--- config.mk ---
export PLATFORM = asap7
export DESIGN_NAME = spike_aer_encoder
export DESIGN_NICKNAME = d
export VERILOG_FILES = /design/src/rtl/spike_aer_encoder.sv
export SDC_FILE = /design/constraint.sdc
export NUM_CORES = 1
export LEC_CHECK = 0
export CAP_MARGIN = 20
export CORE_MARGIN = 1
export CORE_UTILIZATION = 50
export CORNER = BC
export DETAILED_ROUTE_END_ITERATION = 10
export DONT_BUFFER_PORTS = 1
export GPL_TIMING_DRIVEN = 0
export PLACE_DENSITY = 0.73
export SKIP_LAST_GASP = 1
export SLEW_MARGIN = 20
export SYNTH_ARGS = -nofsm -noshare
export SYNTH_HDL_FRONTEND = slang
export SYNTH_SLANG_ARGS = --single-unit
--- constraint.sdc ---
# times in ps, capacitances in fF
create_clock -name clk -period 420 [get_ports clk]
set_input_delay 42 -clock clk [delete_from_list [all_inputs] [get_ports clk]]
set_output_delay 42 -clock clk [all_outputs]
set_load 3 [all_outputs]
--- src/rtl/spike_aer_encoder.sv ---
// ---------------------------------------------------------------------------
// spike_aer_encoder
//
// Purpose:
//    Collects one-cycle spike pulses from the LIF neuron array and serialises
//    them into Address-Event Representation (AER) events on a valid/ready
//    stream. A pending-spike latch remembers every neuron that fired. A
//    round-robin arbiter moves one pending neuron per cycle into a
//    first-word-fall-through event FIFO. Coincident spikes are therefore not
//    lost while the consumer stalls.
//
// Ports:
//    clk          clock
//    rst_n        synchronous, active-low reset
//    enable       capture/arbitration enable (the output side drains regardless)
//    spike_in     one-cycle spike pulses, bit i is neuron i
//    time_tick    advances the timestep counter
//    m_valid      head event available
//    m_ready      consumer accepts the head event
//    m_neuron_id  neuron ID of the head event
//    m_timestamp  timestep of the head event (0 when timestamps are disabled)
//    fifo_count   event FIFO occupancy
//    pending_any  OR of the pending latch
//    drop_count   saturating count of cycles in which spikes merged (were lost)
//
// Build option:
//    AER_TIMESTAMP_EN  when defined, a timestep counter and a per-entry
//                      timestamp field are built and m_timestamp reports the
//                      timestep in which each event was granted. When it is
//                      undefined, m_timestamp is tied to 0 and time_tick is
//                      ignored.
// ---------------------------------------------------------------------------
module spike_aer_encoder #(
   parameter int NUM_NEURONS = 16,
   parameter int ID_WIDTH    = 4,
   parameter int FIFO_DEPTH  = 8,
   parameter int TS_WIDTH    = 16,
   parameter int CNT_WIDTH   = 16
) (
   input  logic                          clk,
   input  logic                          rst_n,
   input  logic                          enable,
   input  logic [NUM_NEURONS-1:0]        spike_in,
   input  logic                          time_tick,
   output logic                          m_valid,
   input  logic                          m_ready,
   output logic [ID_WIDTH-1:0]           m_neuron_id,
   output logic [TS_WIDTH-1:0]           m_timestamp,
   output logic [$clog2(FIFO_DEPTH):0]   fifo_count,
   output logic                          pending_any,
   output logic [CNT_WIDTH-1:0]          drop_count
);

   localparam int PTR_W = $clog2(FIFO_DEPTH);
   localparam int CNT_W = PTR_W + 1;
   localparam logic [CNT_W-1:0]    FULL_COUNT = CNT_W'(FIFO_DEPTH);
   localparam logic [ID_WIDTH:0]   NUM_LIMIT  = (ID_WIDTH+1)'(NUM_NEURONS);
   localparam logic [ID_WIDTH-1:0] LAST_ID    = ID_WIDTH'(NUM_NEURONS - 1);

   logic [NUM_NEURONS-1:0] r_pend;
   logic [ID_WIDTH-1:0]    r_rrPtr;
   logic [CNT_WIDTH-1:0]   r_dropCount;

   logic [PTR_W-1:0]       r_wrPtr;
   logic [PTR_W-1:0]       r_rdPtr;
   logic [CNT_W-1:0]       r_count;
   logic [ID_WIDTH-1:0]    r_idMem [FIFO_DEPTH];

   logic                   w_grantValid;
   logic [ID_WIDTH-1:0]    w_grantId;
   logic [NUM_NEURONS-1:0] w_grantVec;
   logic [ID_WIDTH:0]      w_candidate;
   logic [ID_WIDTH-1:0]    w_rrNext;
   logic                   w_collision;
   logic                   w_push;
   logic                   w_pop;

   // Round-robin arbiter. The scan visits offsets from rr_ptr downward, so
   // the last hit written is the set bit closest to rr_ptr (smallest
   // (i - rr_ptr) mod N). The full check uses the registered count: a pop in
   // the same cycle does not make room for this push.
   always_comb begin
      w_grantValid = 1'b0;
      w_grantId    = '0;
      w_grantVec   = '0;
      w_candidate  = '0;
      if (enable && (r_pend != '0) && (r_count < FULL_COUNT)) begin
         w_grantValid = 1'b1;
         for (int k = NUM_NEURONS - 1; k >= 0; k--) begin
            w_candidate = {1'b0, r_rrPtr} + (ID_WIDTH+1)'(k);
            if (w_candidate >= NUM_LIMIT) begin
               w_candidate = w_candidate - NUM_LIMIT;
            end
            if (r_pend[w_candidate[ID_WIDTH-1:0]]) begin
               w_grantId = w_candidate[ID_WIDTH-1:0];
            end
         end
         w_grantVec[w_grantId] = 1'b1;
      end
   end

   // The pointer moves to just past the winner so that it ranks last next time.
   assign w_rrNext = (w_grantId == LAST_ID) ? '0 : (w_grantId + ID_WIDTH'(1));

   // A collision is a new spike landing on a neuron that is still pending and
   // is not being granted in this cycle. The two spikes merge, so one is lost.
   assign w_collision = enable && ((spike_in & r_pend & ~w_grantVec) != '0);

   assign w_push  = w_grantValid;
   assign w_pop   = m_valid && m_ready;

   // Pending latch, arbitration pointer and drop counter. When enable is low,
   // the latch freezes and incoming spikes are ignored.
   always_ff @(posedge clk) begin
      if (!rst_n) begin
         r_pend      <= '0;
         r_rrPtr     <= '0;
         r_dropCount <= '0;
      end else begin
         if (enable) begin
            r_pend <= (r_pend & ~w_grantVec) | spike_in;
         end
         if (w_grantValid) begin
            r_rrPtr <= w_rrNext;
         end
         if (w_collision && (r_dropCount != '1)) begin
            r_dropCount <= r_dropCount + CNT_WIDTH'(1);
         end
      end
   end

   // FIFO pointers and occupancy. The pointers wrap naturally because
   // FIFO_DEPTH is a power of two.
   always_ff @(posedge clk) begin
      if (!rst_n) begin
         r_wrPtr <= '0;
         r_rdPtr <= '0;
         r_count <= '0;
      end else begin
         if (w_push) begin
            r_wrPtr <= r_wrPtr + PTR_W'(1);
         end
         if (w_pop) begin
            r_rdPtr <= r_rdPtr + PTR_W'(1);
         end
         if (w_push && !w_pop) begin
            r_count <= r_count + CNT_W'(1);
         end else if (!w_push && w_pop) begin
            r_count <= r_count - CNT_W'(1);
         end
      end
   end

   // Event storage. There is no reset because the outputs are gated by m_valid.
   always_ff @(posedge clk) begin
      if (w_push) begin
         r_idMem[r_wrPtr] <= w_grantId;
      end
   end

`ifdef AER_TIMESTAMP_EN
   logic [TS_WIDTH-1:0] r_tsCounter;
   logic [TS_WIDTH-1:0] r_tsMem [FIFO_DEPTH];

   // The timestep counter runs independently of enable and wraps at 2^TS_WIDTH.
   always_ff @(posedge clk) begin
      if (!rst_n) begin
         r_tsCounter <= '0;
      end else if (time_tick) begin
         r_tsCounter <= r_tsCounter + TS_WIDTH'(1);
      end
   end

   // The timestamp is captured alongside the ID in the grant cycle.
   always_ff @(posedge clk) begin
      if (w_push) begin
         r_tsMem[r_wrPtr] <= r_tsCounter;
      end
   end

   assign m_timestamp = m_valid ? r_tsMem[r_rdPtr] : '0;
`else
   logic w_unusedTick;
   assign w_unusedTick = time_tick;
   assign m_timestamp  = '0;
`endif

   assign m_valid     = (r_count != '0);
   assign m_neuron_id = m_valid ? r_idMem[r_rdPtr] : '0;
   assign fifo_count  = r_count;
   assign pending_any = |r_pend;
   assign drop_count  = r_dropCount;

endmodule
Yosys cells after proc, flatten, opt, wreduce, memory -nomap -nowiden:

Memory sizes are Yosys's and may differ from the RTL's. A register that Yosys moved wholly into a read port is not among the register bits.
Cells that the tools add are included.

* add/sub/neg operators: 37
* $lt $le $gt $ge: 35
* bitwise operators: 5
* reduce and logical (&&, ||, !) cells: 15
* multiplexer cells: 94
* eq/ne operators: 2

Operator list (number)
* 2-to-1 mux 4 bit: 54
* less-than comparator 4 x 5 -> 1 bit (second input constant): 17
* greater-or-equal comparator 5 bit (second input constant): 15
* subtractor 4 x 1 -> 4 bit (second input constant): 17
* binary-select mux 1 bit (select 4 bit): 16
* bitwise AND 16 bit: 3
* adder 4 x 4 -> 5 bit (second input constant): 8
* nonzero test 16 bit: 2
* adder 4 x 3 -> 5 bit (second input constant): 4
* 2-to-1 mux 1 bit: 20
* adder 16 x 1 -> 16 bit (second input constant): 1
* 2-to-1 mux 16 bit: 1
* != test 16 bit (second input constant): 1
* inverter 16 bit: 1
* bitwise OR 16 bit: 1
* OR reduction 16 bit: 1
* adder 4 x 2 -> 5 bit (second input constant): 2
* adder 4 x 1 -> 4 bit (second input constant): 2
* logical AND 1 bit: 8
* adder 3 x 1 -> 3 bit (second input constant): 2
* 2-to-1 mux 3 bit: 2
* adder 4 x 1 -> 5 bit (second input constant): 1
* greater-or-equal comparator 4 x 5 -> 1 bit (second input constant): 1
* demux 1 bit (select 4 bit): 1
* other kinds (6): 7

* logic and storage cells: 195
* memories kept: 1
* input port bits: 21
* register bits after elaboration: 46
* bits in writable memories: 32
* output and inout bits: 42

Memory list
* r_idMem: words 8, bits a word 4, read ports 1, clocked after Yosys merged registers in 1, wr ports 1, RTL line 67 `logic [ID_WIDTH-1:0] r_idMem [FIFO_DEPTH];`

Longest topological paths before layout:

Gate-level depths: netlist (run 1).

* depth in word-level cells: 33
* depth in mapped cells: 20
* mapped depth without buffers: 15

Least setup slack after synthesis (run 1):

OpenSTA, ideal clock, no wires.

* path kind: reg2reg
* start: reg r_rrPtr[1]
* end: reg r_dropCount[7] (netlist: drop_count[7])
* cell stages (with the launch flop): 20
* arrival: 437.3 ps
* clock period less this slack: 452.5 ps
* path buffers: 4
* setup time: 15.2 ps
* required time: 404.8 ps
* slack: -32.5 ps
* path through: DFFHQNx1 > BUFx6f > BUFx6f > NAND2x1 > OA211x2 > OR3x1 > OA211x2 > OR2x2 > AO21x1 > OR5x1 > OA211x2 > OA21x2 > BUFx6f > OR4x1 > AOI22x1 > AND5x2 > AOI21x1 > BUFx6f > NAND2x1 > AND3x2

* cells in the longest elaborated chain, start to end: 33
* elaborated cells between the ends (all ways): 139
* classes of those cells: add/sub: 31; order compare: 18; mux: 84; bitwise: 2; reduce/logical: 4

RTL lines
* start: declaration: RTL line 61 `logic [ID_WIDTH-1:0] r_rrPtr;`
* start signal: assignment: RTL line 124 `r_rrPtr <= w_rrNext;`
* adder 4 x 4 -> 5 bit: RTL line 90 `w_candidate = {1'b0, r_rrPtr} + (ID_WIDTH+1)'(k);`
* subtractor 4 x 1 -> 4 bit or greater-or-equal comparator 5 bit (tied branches): RTL line 92, 91
* 2-to-1 mux 4 bit: RTL line 91 `if (w_candidate >= NUM_LIMIT) begin`
* 2-to-1 mux 4 bit: RTL line 87 `if (enable && (r_pend != '0) && (r_count < FULL_COUNT)) begin`
* binary-select mux 1 bit (select 4 bit): RTL line 94 `if (r_pend[w_candidate[ID_WIDTH-1:0]]) begin`
* 2-to-1 mux 1 bit (implied by the code): RTL line 94
* 2-to-1 mux 4 bit (15 in series): RTL line 94
* 2-to-1 mux 4 bit *: RTL line 94
* [... 3 more ...]
* 2-to-1 mux 1 bit (implied by the code): RTL line 98 `w_grantVec[w_grantId] = 1'b1;`
* demux 1 bit (select 4 bit) *: RTL line 98
* 2-to-1 mux 16 bit *: RTL line 87
* inverter 16 bit *: RTL line 107 `assign w_collision = enable && ((spike_in & r_pend & ~w_grantVec) != '0);`
* bitwise AND 16 bit *: RTL line 107
* nonzero test 16 bit *: RTL line 107
* logical AND 1 bit *: RTL line 107
* logical AND 1 bit *: RTL line 126 `if (w_collision && (r_dropCount != '1)) begin`
* end signal: assignment: RTL line 127 `r_dropCount <= r_dropCount + CNT_WIDTH'(1);`
* end: declaration: RTL line 62 `logic [CNT_WIDTH-1:0] r_dropCount;`

Mark *: on every way between the ends. The rest lies on a longest branch, timed or not. The select of a mux whose other input is x is not followed.
A chain may end at the register's enable or synchronous reset.

Final worst setup path (run 1):

* start: reg r_rrPtr[1]
* end: reg r_dropCount[1] (netlist: drop_count[1])

The elaborated chain is that of the path after synthesis.

==> flow_summary.json, run 1 <==
{
  "timing.critical_path.fanout_max": 8,
  "cp-start-kind": "flop",
  "area_growth_pct": 10.9,
  "maxCapViolCount": 0,
  "std_cell_rows": 51,
  "period_needed_ps": 475,
  "wl_per_cell_microns": 2.30,
  "dp_hpwl_microns": 1780,
  "die_h_microns": 16.0,
  "yosysWarnings": 1,
  "start_util_pct": 50.8,
  "syn_area_sq_um": 97.5,
  "critPathMaxStageDelay_ps": 41,
  "clock.fmax_mhz": 2110,
  "place.gp.congestion": 0.608,
  "synth_cell_types": 44,
  "finClkSkew_ps": 3.28,
  "vias": 7935,
  "violations": "negative setup slack",
  "hold_viol": 0,
  "drc_errors": 0,
  "syn_avg_cell_area_sq_um": 0.116,
  "crit_family": "simple AND/OR/NAND/NOR gates",
  "ios": 63,
  "synth.most_common_cell": "NAND2x1",
  "vias_per_cell": 7.90,
  "required_ps": 461,
  "dpl-instance-area_sq_um": 102,
  "rsz0062_at_grt": "true",
  "path_class": "flop to flop",
  "cts.htree.levels": 3,
  "core_sq_um": 192,
  "cts_tree": "built",
  "min_path_type": "input port to flop",
  "place_ws_ps": -72.2,
  "clk_pin_slew_ps": 20,
  "diodes": 0,
  "drt-pass1-iter-count": 4,
  "die-area_sq_um": 255,
  "final_area_sq_um": 108,
  "synthTopCellsByArea": "DFFHQNx1 (24%), OA211x2 (9.9%), NAND2x1 (8.3%)",
  "arrival_ps": 516,
  "outcome": "finished with violations",
  "route.antenna.remaining_nets": 0,
  "syn_inst": 842,
  "drive_above_1_share_pct": 40.2,
  "fin_util_pct": 56.3,
  "cpMaxStageDelayCell": "DFFHQNx1",
  "nNetsFinal": 920,
  "critPathMostFrequentCell": "OA211x2",
  "clock_sinks": 81,
  "critPathBufInv": 4,
  "drt_iter0_drc": 193,
  "post-synth-top-area-cell": "DFFHQNx1",
  "grt.total_usage_pct": 10.7,
  "grt_first_pass_wirelength_microns": 3560,
  "finalWorstSetupSlack_ps": -55.0,
  "die_w_microns": 16.0,
  "grt_pass1_vias": 6881,
  "cp_cell_sequence": "BUFx6f > BUFx12f > NAND2x1 > OA211x2 > OR3x1 > OA211x2 > OR2x2 > AO21x1 > OR5x1 > OA211x2 > OA21x2 > BUFx6f > OR4x1 > AOI22x1 > AND5x2 > AOI21x1 > BUFx3 > NAND2x1 > AND3x2",
  "ys.flop_type": "DFFHQNx1",
  "clk_latency_ps": 48,
  "port_buffers": 0,
  "stdcell_count": 1005,
  "fin_crit_sh_pct": 113,
  "clock_path_buffers": 2,
  "synthArstFlopShare_pct": 0,
  "dp_cells": 959,
  "ys_ff_latch": 81,
  "worstMarginPinSlew_ps": 84.8,
  "wirelength_microns": 2320,
  "numCtsBuffers": 9,
  "final-max-slew-violation-count": 0,
  "max-slew-margin-rel_pct": 73.5,
  "setup_viol_count_final": 16,
  "grt_max_degree": 14,
  "synth_top_area_share_pct": 24.2,
  "cp-end-kind": "flop",
  "synthTopCellsByCount": "NAND2x1 (92), OA211x2 (83), DFFHQNx1 (81)",
  "clock-root-buffer": "BUFx4",
  "fillerInstances": 1064,
  "globalRouteOverflowTotal": 0,
  "ys_seq_area_share_pct": 24.2
}
-- logic make-up (layout without fill, tap and decap cells) --
kind of cell | after synthesis | after routing | share of synthesized area, %
simple gates | 339 | 339 | 32.1
compound gates | 257 | 257 | 30.5
buf+inv | 140 | 186 | 9.19
flops | 81 | 81 | 24.2
xor+xnor | 22 | 22 | 3.62
fa+ha+maj | 2 | 2 | 0.344
other cells | 1 | 16 | 0.0449
-- registers in the layout, indices dropped and copies added, names as in the netlist, named ones only --
| name | cells |
|---|---|
| r_pend | 16 |
| r_rrPtr | 4 |
| r_wrPtr | 3 |
| r_rdPtr | 3 |
| drop_count | 16 |
| r_idMem | 32 |
| fifo_count | 4 |
-- timing repair --
action                                 4_1_cts  5_1_grt
hold buffers                                 2        0
resized for setup                           22       15
setup endpoints to repair                   17       16
pin swaps                                   23       41
cloned                                       3        3
endpoints found under the hold margin        2        0
setup buffers                               14       11
-- cell type report --
cell class | count | area [sq um] | share of cell area, %
plain buffers | 63 | 6.40 | 5.92
clock buffers | 14 | 2.13 | 1.97
clock inverters | 2 | 0.146 | 0.135
inverters | 74 | 3.28 | 3.04
multi-input cells | 620 | 65.6 | 60.7
flip-flops and latches | 81 | 23.6 | 21.9
well taps | 102 | 2.97 | 2.75
tie cells | 16 | 0.700 | 0.648
repair buffers | 33 | 3.25 | 3.01
-- cell usage in the layout, fill, tap and decap left out, types with 3 or more instances in the layout --
cell type | netlist | routed
NAND2x1 | 92 | 89
OA211x2 | 83 | 83
DFFHQNx1 | 81 | 80
INVx1 | 74 | 72
AO21x1 | 57 | 55
NOR2x1 | 50 | 49
OR3x1 | 47 | 47
AND2x2 | 45 | 43
BUFx2 | 48 | 42
OA21x2 | 40 | 40
BUFx3 | 9 | 31
AND3x1 | 30 | 29
OR4x1 | 23 | 22
XNOR2x2 | 19 | 19
OR2x2 | 19 | 19
TIELOx1 | 1 | 16
BUFx6f | 8 | 15
OAI21x1 | 14 | 14
AO22x1 | 14 | 12
AOI21x1 | 11 | 11
AND3x2 | 11 | 11
BUFx4 | 0 | 10
AOI22x1 | 9 | 9
AOI211x1 | 8 | 8
NAND3x1 | 5 | 5
AND4x1 | 6 | 5
BUFx12f | 1 | 5
OA31x2 | 4 | 4
NAND2x2 | 0 | 3
XOR2x2 | 3 | 3
AO22x2 | 1 | 3
AO221x1 | 3 | 3
NOR3x1 | 3 | 3
OA33x2 | 3 | 3
INVx3 | 0 | 3
AO32x1 | 3 | 3
OA22x2 | 3 | 3
AND5x1 | 4 | 3
BUFx4f | 0 | 3
BUFx12 | 0 | 3
-- worst reg2reg max path, delay by kind of cell, from the launching register on --
| family | cells | stage delay, ps |
|---|---|---|
| AND/OR/NAND/NOR | 8 | 179 |
| AO/OA/AOI/OAI | 7 | 166 |
| buffers and inverters | 4 | 82 |
| flip-flops | 1 | 41 |
-- path summary, 6_finish.rpt --
kind                                     start        endpoint  slack, ps  depth (start not counted)
worst max-delay path                r_rrPtr[1]   drop_count[1]        -55                         19
worst min-delay path              spike_in[13]      r_pend[13]          3                          3
worst max register to register      r_rrPtr[1]   drop_count[1]        -55                         19
worst min register to register  drop_count[15]  drop_count[15]         42                          1
-- metal layers --
layer  vias to the layer above  global-route usage [%]  wire length [microns]
M7                           -                       0                      0
M6                           0                       0                      0
M5                           0                    1.41                     33
M4                          55                    3.83                    302
M3                         536                    21.0                   1100
M2                        4281                    25.6                    881
M1                        3063                       -                      -
-- per-stage QoR --
stage                     hold slack [ps]  setup TNS, ps
after floorplan                      40.0           -375
after global placement               41.6          -1066
after detailed placement             41.5          -1050
after CTS                            2.10           -671
after global routing                0.718           -910
final                                2.89           -795
Power of run 1 is not shown: default switching activity piles up to over one toggle a cycle in this logic, so the estimate is an artifact.
==> inputs of run 2 (changes only) <==
CORE_UTILIZATION = 58   (was 50)
PLACE_DENSITY = 0.82   (was 0.73)
==> run 2 against run 1 <==
  * Maximum frequency is essentially flat
  * First-iteration DRC count grew 9.3%
  * The flow still finishes with violations (negative setup slack)
  * Register-to-register slack is essentially flat
  * Final area shrank 0.96%
  * Non-clock buffer count shrank 3
  * Die area shrank 12%
  * Worst setup slack lost 0.12 ps
  * Via count shrank 0.10%
  * Hold slack lost 1.0 ps
==> flow_summary.json, run 2 (synthesis results as in run 1) <==
{
  "clock.fmax_mhz": 2100,
  "path_class": "flop to flop",
  "diodes": 0,
  "dr_wl_m3_microns": 1100,
  "route.antenna.remaining_nets": 0,
  "drt-pass1-iter-count": 4,
  "critPathMaxStageDelay_ps": 40,
  "final_cell_mix": "NAND2x1 (88), OA211x2 (83), DFFHQNx1 (81)",
  "clock_sinks": 81,
  "clock-root-buffer": "BUFx4",
  "required_ps": 461,
  "dp_hpwl_microns": 1740,
  "max-slew-margin-rel_pct": 74.2,
  "wirelength_microns": 2260,
  "finalWorstSetupSlack_ps": -55.2,
  "timing.critical_path.fanout_max": 8,
  "numCtsBuffers": 9,
  "port_buffers": 0,
  "wl_per_cell_microns": 2.27,
  "crit_family": "simple AND/OR/NAND/NOR gates",
  "drive_above_1_share_pct": 39.7,
  "final_common_cell": "NAND2x1",
  "final-max-slew-violation-count": 0,
  "vias_per_cell": 7.98,
  "core_sq_um": 164,
  "grt.total_usage_pct": 11.9,
  "critPathMostFrequentCell": "OA211x2",
  "cts.htree.levels": 3,
  "cp-end-kind": "flop",
  "worstMarginPinSlew_ps": 82.5,
  "vias": 7927,
  "clk_latency_ps": 49,
  "maxCapViolCount": 0,
  "fillerInstances": 925,
  "min_path_type": "input port to flop",
  "clk_pin_slew_ps": 20,
  "critPathBufInv": 5,
  "drt_iter0_drc": 211,
  "start_util_pct": 59.5,
  "std_cell_rows": 47,
  "period_needed_ps": 475,
  "cp-start-kind": "flop",
  "grt_pass1_vias": 7124,
  "grt_first_pass_wirelength_microns": 3480,
  "cts_tree": "built",
  "regMostFlops": "r_idMem",
  "largest_reg_flops": 32,
  "drc_errors": 0,
  "m2Wirelength_microns": 801,
  "wl_m4_microns": 303,
  "clock_path_buffers": 2,
  "arrival_ps": 516,
  "die_w_microns": 15.0,
  "area_growth_pct": 9.84,
  "fin_crit_sh_pct": 113,
  "hold_viol": 0,
  "cpMaxStageDelayCell": "DFFHQNx1",
  "finClkSkew_ps": 3.57,
  "cp_cell_sequence": "BUFx6f > BUFx12f > BUFx4 > OA211x2 > OR2x2 > OA211x2 > OR3x1 > OR4x1 > AOI21x1 > OA211x2 > OA21x2 > BUFx6f > AND5x1 > OA22x2 > AND4x1 > AOI21x1 > BUFx3 > NAND2x1 > AND3x2",
  "violations": "negative setup slack",
  "place.gp.congestion": 0.606,
  "setup_viol_count_final": 16,
  "die_h_microns": 15.0,
  "globalRouteOverflowTotal": 0,
  "outcome": "finished with violations",
  "ios": 63,
  "rsz0062_at_grt": "true",
  "die-area_sq_um": 224,
  "nNetsFinal": 917,
  "grt_max_degree": 13,
  "fin_util_pct": 65.4
}
==> run 2: timing repair <==
action                     CTS  global route
pin swaps                   20            32
setup endpoints to repair   16            17
setup buffers               16             6
hold buffers                 2             0
hold endpoints to repair     2             0
gates cloned                 4             2
gates resized for setup     20            18
==> run 2: routing by layer <==
| layer | track usage (%) | part of all wire (%) | vias up |
|---|---|---|---|
| M7 | 0 | 0 | - |
| M6 | 0 | 0 | 0 |
| M5 | 2.05 | 2.2 | 0 |
| M4 | 4.11 | 13 | 68 |
| M3 | 24.1 | 49 | 595 |
| M2 | 27.3 | 35 | 4208 |
| M1 | - | - | 3056 |
==> run 2: area by class of cell <==
cell class / instances / area (sq um) / share of cell area, %
plain buffers: 63 / 6.39 / 5.97
clock buffers: 14 / 1.81 / 1.69
clock inverters: 1 / 0.0729 / 0.0681
inverters: 74 / 3.30 / 3.08
multi-input cells: 620 / 65.5 / 61.2
flip-flops and latches: 81 / 23.6 / 22.1
well taps: 94 / 2.74 / 2.56
tie cells: 16 / 0.700 / 0.654
repair buffers: 30 / 2.90 / 2.71
==> run 2: worst paths after layout <==
kind              slack [ps]      startpoint  depth (start not counted)        endpoint
hold reg to reg           42  drop_count[15]                          1  drop_count[15]
setup / recovery         -55      r_rrPtr[1]                         19   drop_count[7]
setup reg to reg         -55      r_rrPtr[1]                         19   drop_count[7]
hold / removal             2    spike_in[15]                          3      r_pend[15]
==> run 2: worst min-delay path, delay by kind of cell <==
kind             cells  cell delay, ps
AND/OR/NAND/NOR      2              10
AO/OA/AOI/OAI        1              12
==> run 2: through the flow <==
stage               instances  setup TNS, ps  hold WS (ps)  setup slack [ps]  area [sq um]
floorplan                 857           -375          40.0             -28.6          98.6
global placement          951          -1031          41.3             -70.7           101
detailed placement        951          -1018          42.2             -70.3           101
CTS                       987           -648          2.95             -46.4           106
global route              993           -972          1.31             -65.5           107
finish                    993           -800          1.89             -55.2           107
Power of run 2 is left out for the same reason.
==> inputs of run 3 (changes only) <==
HOLD_SLACK_MARGIN = 2.0   (was default)
REMOVE_ABC_BUFFERS = 1   (was default)
==> run 3 against run 2 <==
  * The run ends with negative hold slack, negative setup slack unresolved
  * Global-route usage grew 0.58 points
  * Hold slack worse by 10 ps
  * Final area decreased by 0.90%
  * Critical path depth down 2
  * Register-to-register slack worse by 6 ps
  * Flip-flop and latch count unchanged
  * Utilization is 0.59 points lower
  * Clock skew fell by 0.17 ps
  * Critical path type unchanged
  * Largest cell class unchanged
==> flow_summary.json, run 3 (synthesis results as in run 1) <==
{
  "port_buffers": 0,
  "numCtsBuffers": 9,
  "clk_latency_ps": 49,
  "worstMarginPinSlew_ps": 170,
  "clock.fmax_mhz": 2080,
  "fin_util_pct": 64.8,
  "timing.critical_path.fanout_max": 13,
  "cts.htree.levels": 3,
  "cp-start-kind": "flop",
  "cts_tree": "built",
  "violations": "negative hold slack, negative setup slack",
  "grt_pass1_vias": 7289,
  "final-max-slew-violation-count": 0,
  "whs_ps": -8.55,
  "core_sq_um": 164,
  "largest_reg_flops": 32,
  "start_util_pct": 59.5,
  "vias": 8192,
  "max-slew-margin-rel_pct": 46.8,
  "clock_path_buffers": 2,
  "seq_area_sq_um": 23.7,
  "wl_per_cell_microns": 2.42,
  "clock_sinks": 81,
  "dp_hpwl_microns": 1590,
  "setup_viol_count_final": 17,
  "die-area_sq_um": 224,
  "wirelength_microns": 2380,
  "stdcell_count": 986,
  "path_class": "flop to flop",
  "reg2reg_from": "r_rrPtr[1]",
  "place.gp.congestion": 0.637,
  "period_needed_ps": 481,
  "grt_max_degree": 40,
  "endpoint": "drop_count[6]",
  "final_cell_mix": "NAND2x1 (92), OA211x2 (83), DFFHQNx1 (77)",
  "rsz0062_at_grt": "true",
  "hold_viol": 13,
  "die_h_microns": 15.0,
  "die_w_microns": 15.0,
  "dpl-instance-area_sq_um": 95.7,
  "area_growth_pct": 8.86,
  "arrival_ps": 522,
  "outcome": "finished with violations",
  "clock-root-buffer": "BUFx4",
  "cp-end-kind": "flop",
  "finClkSkew_ps": 3.40,
  "startpoint": "r_rrPtr[1]",
  "fin_crit_sh_pct": 115,
  "drt-pass1-iter-count": 6,
  "dp_cells": 887,
  "drc_errors": 0,
  "regMostFlops": "r_idMem",
  "r2r-end": "drop_count[6]",
  "grt.total_usage_pct": 12.5,
  "clk_pin_slew_ps": 20,
  "drt_iter0_drc": 295,
  "drive_above_1_share_pct": 38.7,
  "final_common_cell": "NAND2x1",
  "r2r_cells": 17,
  "std_cell_rows": 47,
  "final_area_sq_um": 106,
  "ios": 63,
  "diodes": 0,
  "finalWorstSetupSlack_ps": -61.3,
  "globalRouteOverflowTotal": 0,
  "required_ps": 461,
  "route.antenna.remaining_nets": 0,
  "multi_input_area_sq_um": 65.7,
  "min_path_type": "input port to flop",
  "maxCapViolCount": 0,
  "fillerInstances": 726,
  "r2r_slack_ps": -61,
  "vias_per_cell": 8.31,
  "nNetsFinal": 909,
  "grt_first_pass_wirelength_microns": 3630
}
run 3: changes by cell type in the layout (fill, tap and decap cells not counted), moves of 2 or more:
cell,delta
BUFx4f,-4
DFFHQNx1,-4
BUFx3,+6
BUFx10,+2
NAND2x2,-4
AO22x1,+3
DFFHQNx3,+3
BUFx2,-16
OA21x2,+2
NAND2x1,+4
INVx3,+4
BUFx12f,-4
run 3: worst min path at each step:
stage	startpoint	endpoint	slack [ps]	cells after the start
6_report	rst_n	drop_count[9]	-9	1
3_5_place_dp	drop_count[15]	drop_count[15]	41	1
2_1_floorplan	drop_count[15]	drop_count[15]	40	1
5_1_grt	rst_n	drop_count[9]	-11	1
3_3_place_gp	drop_count[15]	drop_count[15]	41	1
4_1_cts	rst_n	drop_count[9]	-9	1
run 3: critical path, stage by stage (launching register included):
cell	delay, ps
DFFHQNx3	61
BUFx12f	21
NOR2x2	13
XNOR2x2	33
OR3x1	24
OA211x2	34
OR2x2	23
AO21x1	18
OR5x1	32
OA211x2	29
OA21x2	27
OR4x1	34
AOI22x1	16
AND5x2	29
AOI21x1	15
BUFx10	23
NAND2x1	9
AND3x2	20
run 3: cell type report:
| type | instances | share of cell area (%) |
|---|---|---|
| Clock buffer | 11 | 1.20 |
| Clock inverter | 5 | 0.605 |
| Inverter | 74 | 3.12 |
| Multi-Input combinational cell | 625 | 61.9 |
| Sequential cell | 81 | 22.4 |
| Tap cell | 94 | 2.58 |
| Tie cell | 16 | 0.660 |
| Timing Repair Buffer | 80 | 7.53 |
run 3: layer usage:
layer  GRT usage [%]  up-vias  wire (microns)
M7                 0        -               0
M6                 0        0               0
M5              2.84        0              74
M4              4.70       86             369
M3              26.5      757            1210
M2              26.2     4297             733
M1                 -     3052               -
run 3: per-stage QoR:
step           hold WS [ps]  worst slack (ps)  setup TNS (ps)
2_1_floorplan          40.0              -210           -6158
3_3_place_gp           41.1              -287          -10236
3_5_place_dp           41.5              -263           -8627
4_1_cts               -9.28             -49.5            -728
5_1_grt               -11.0             -65.6            -996
6_report              -8.55             -61.3            -928
run 3: repair_timing:
action | CTS | global route
pin swaps | 14 | 12
hold buffers | 24 | 3
gates cloned | 8 | 0
setup buffers | 34 | 14
setup endpoints to repair | 68 | 17
endpoints found under the hold margin | 37 | 16
resized for setup | 22 | 3
Power of run 3 is left out for the same reason.
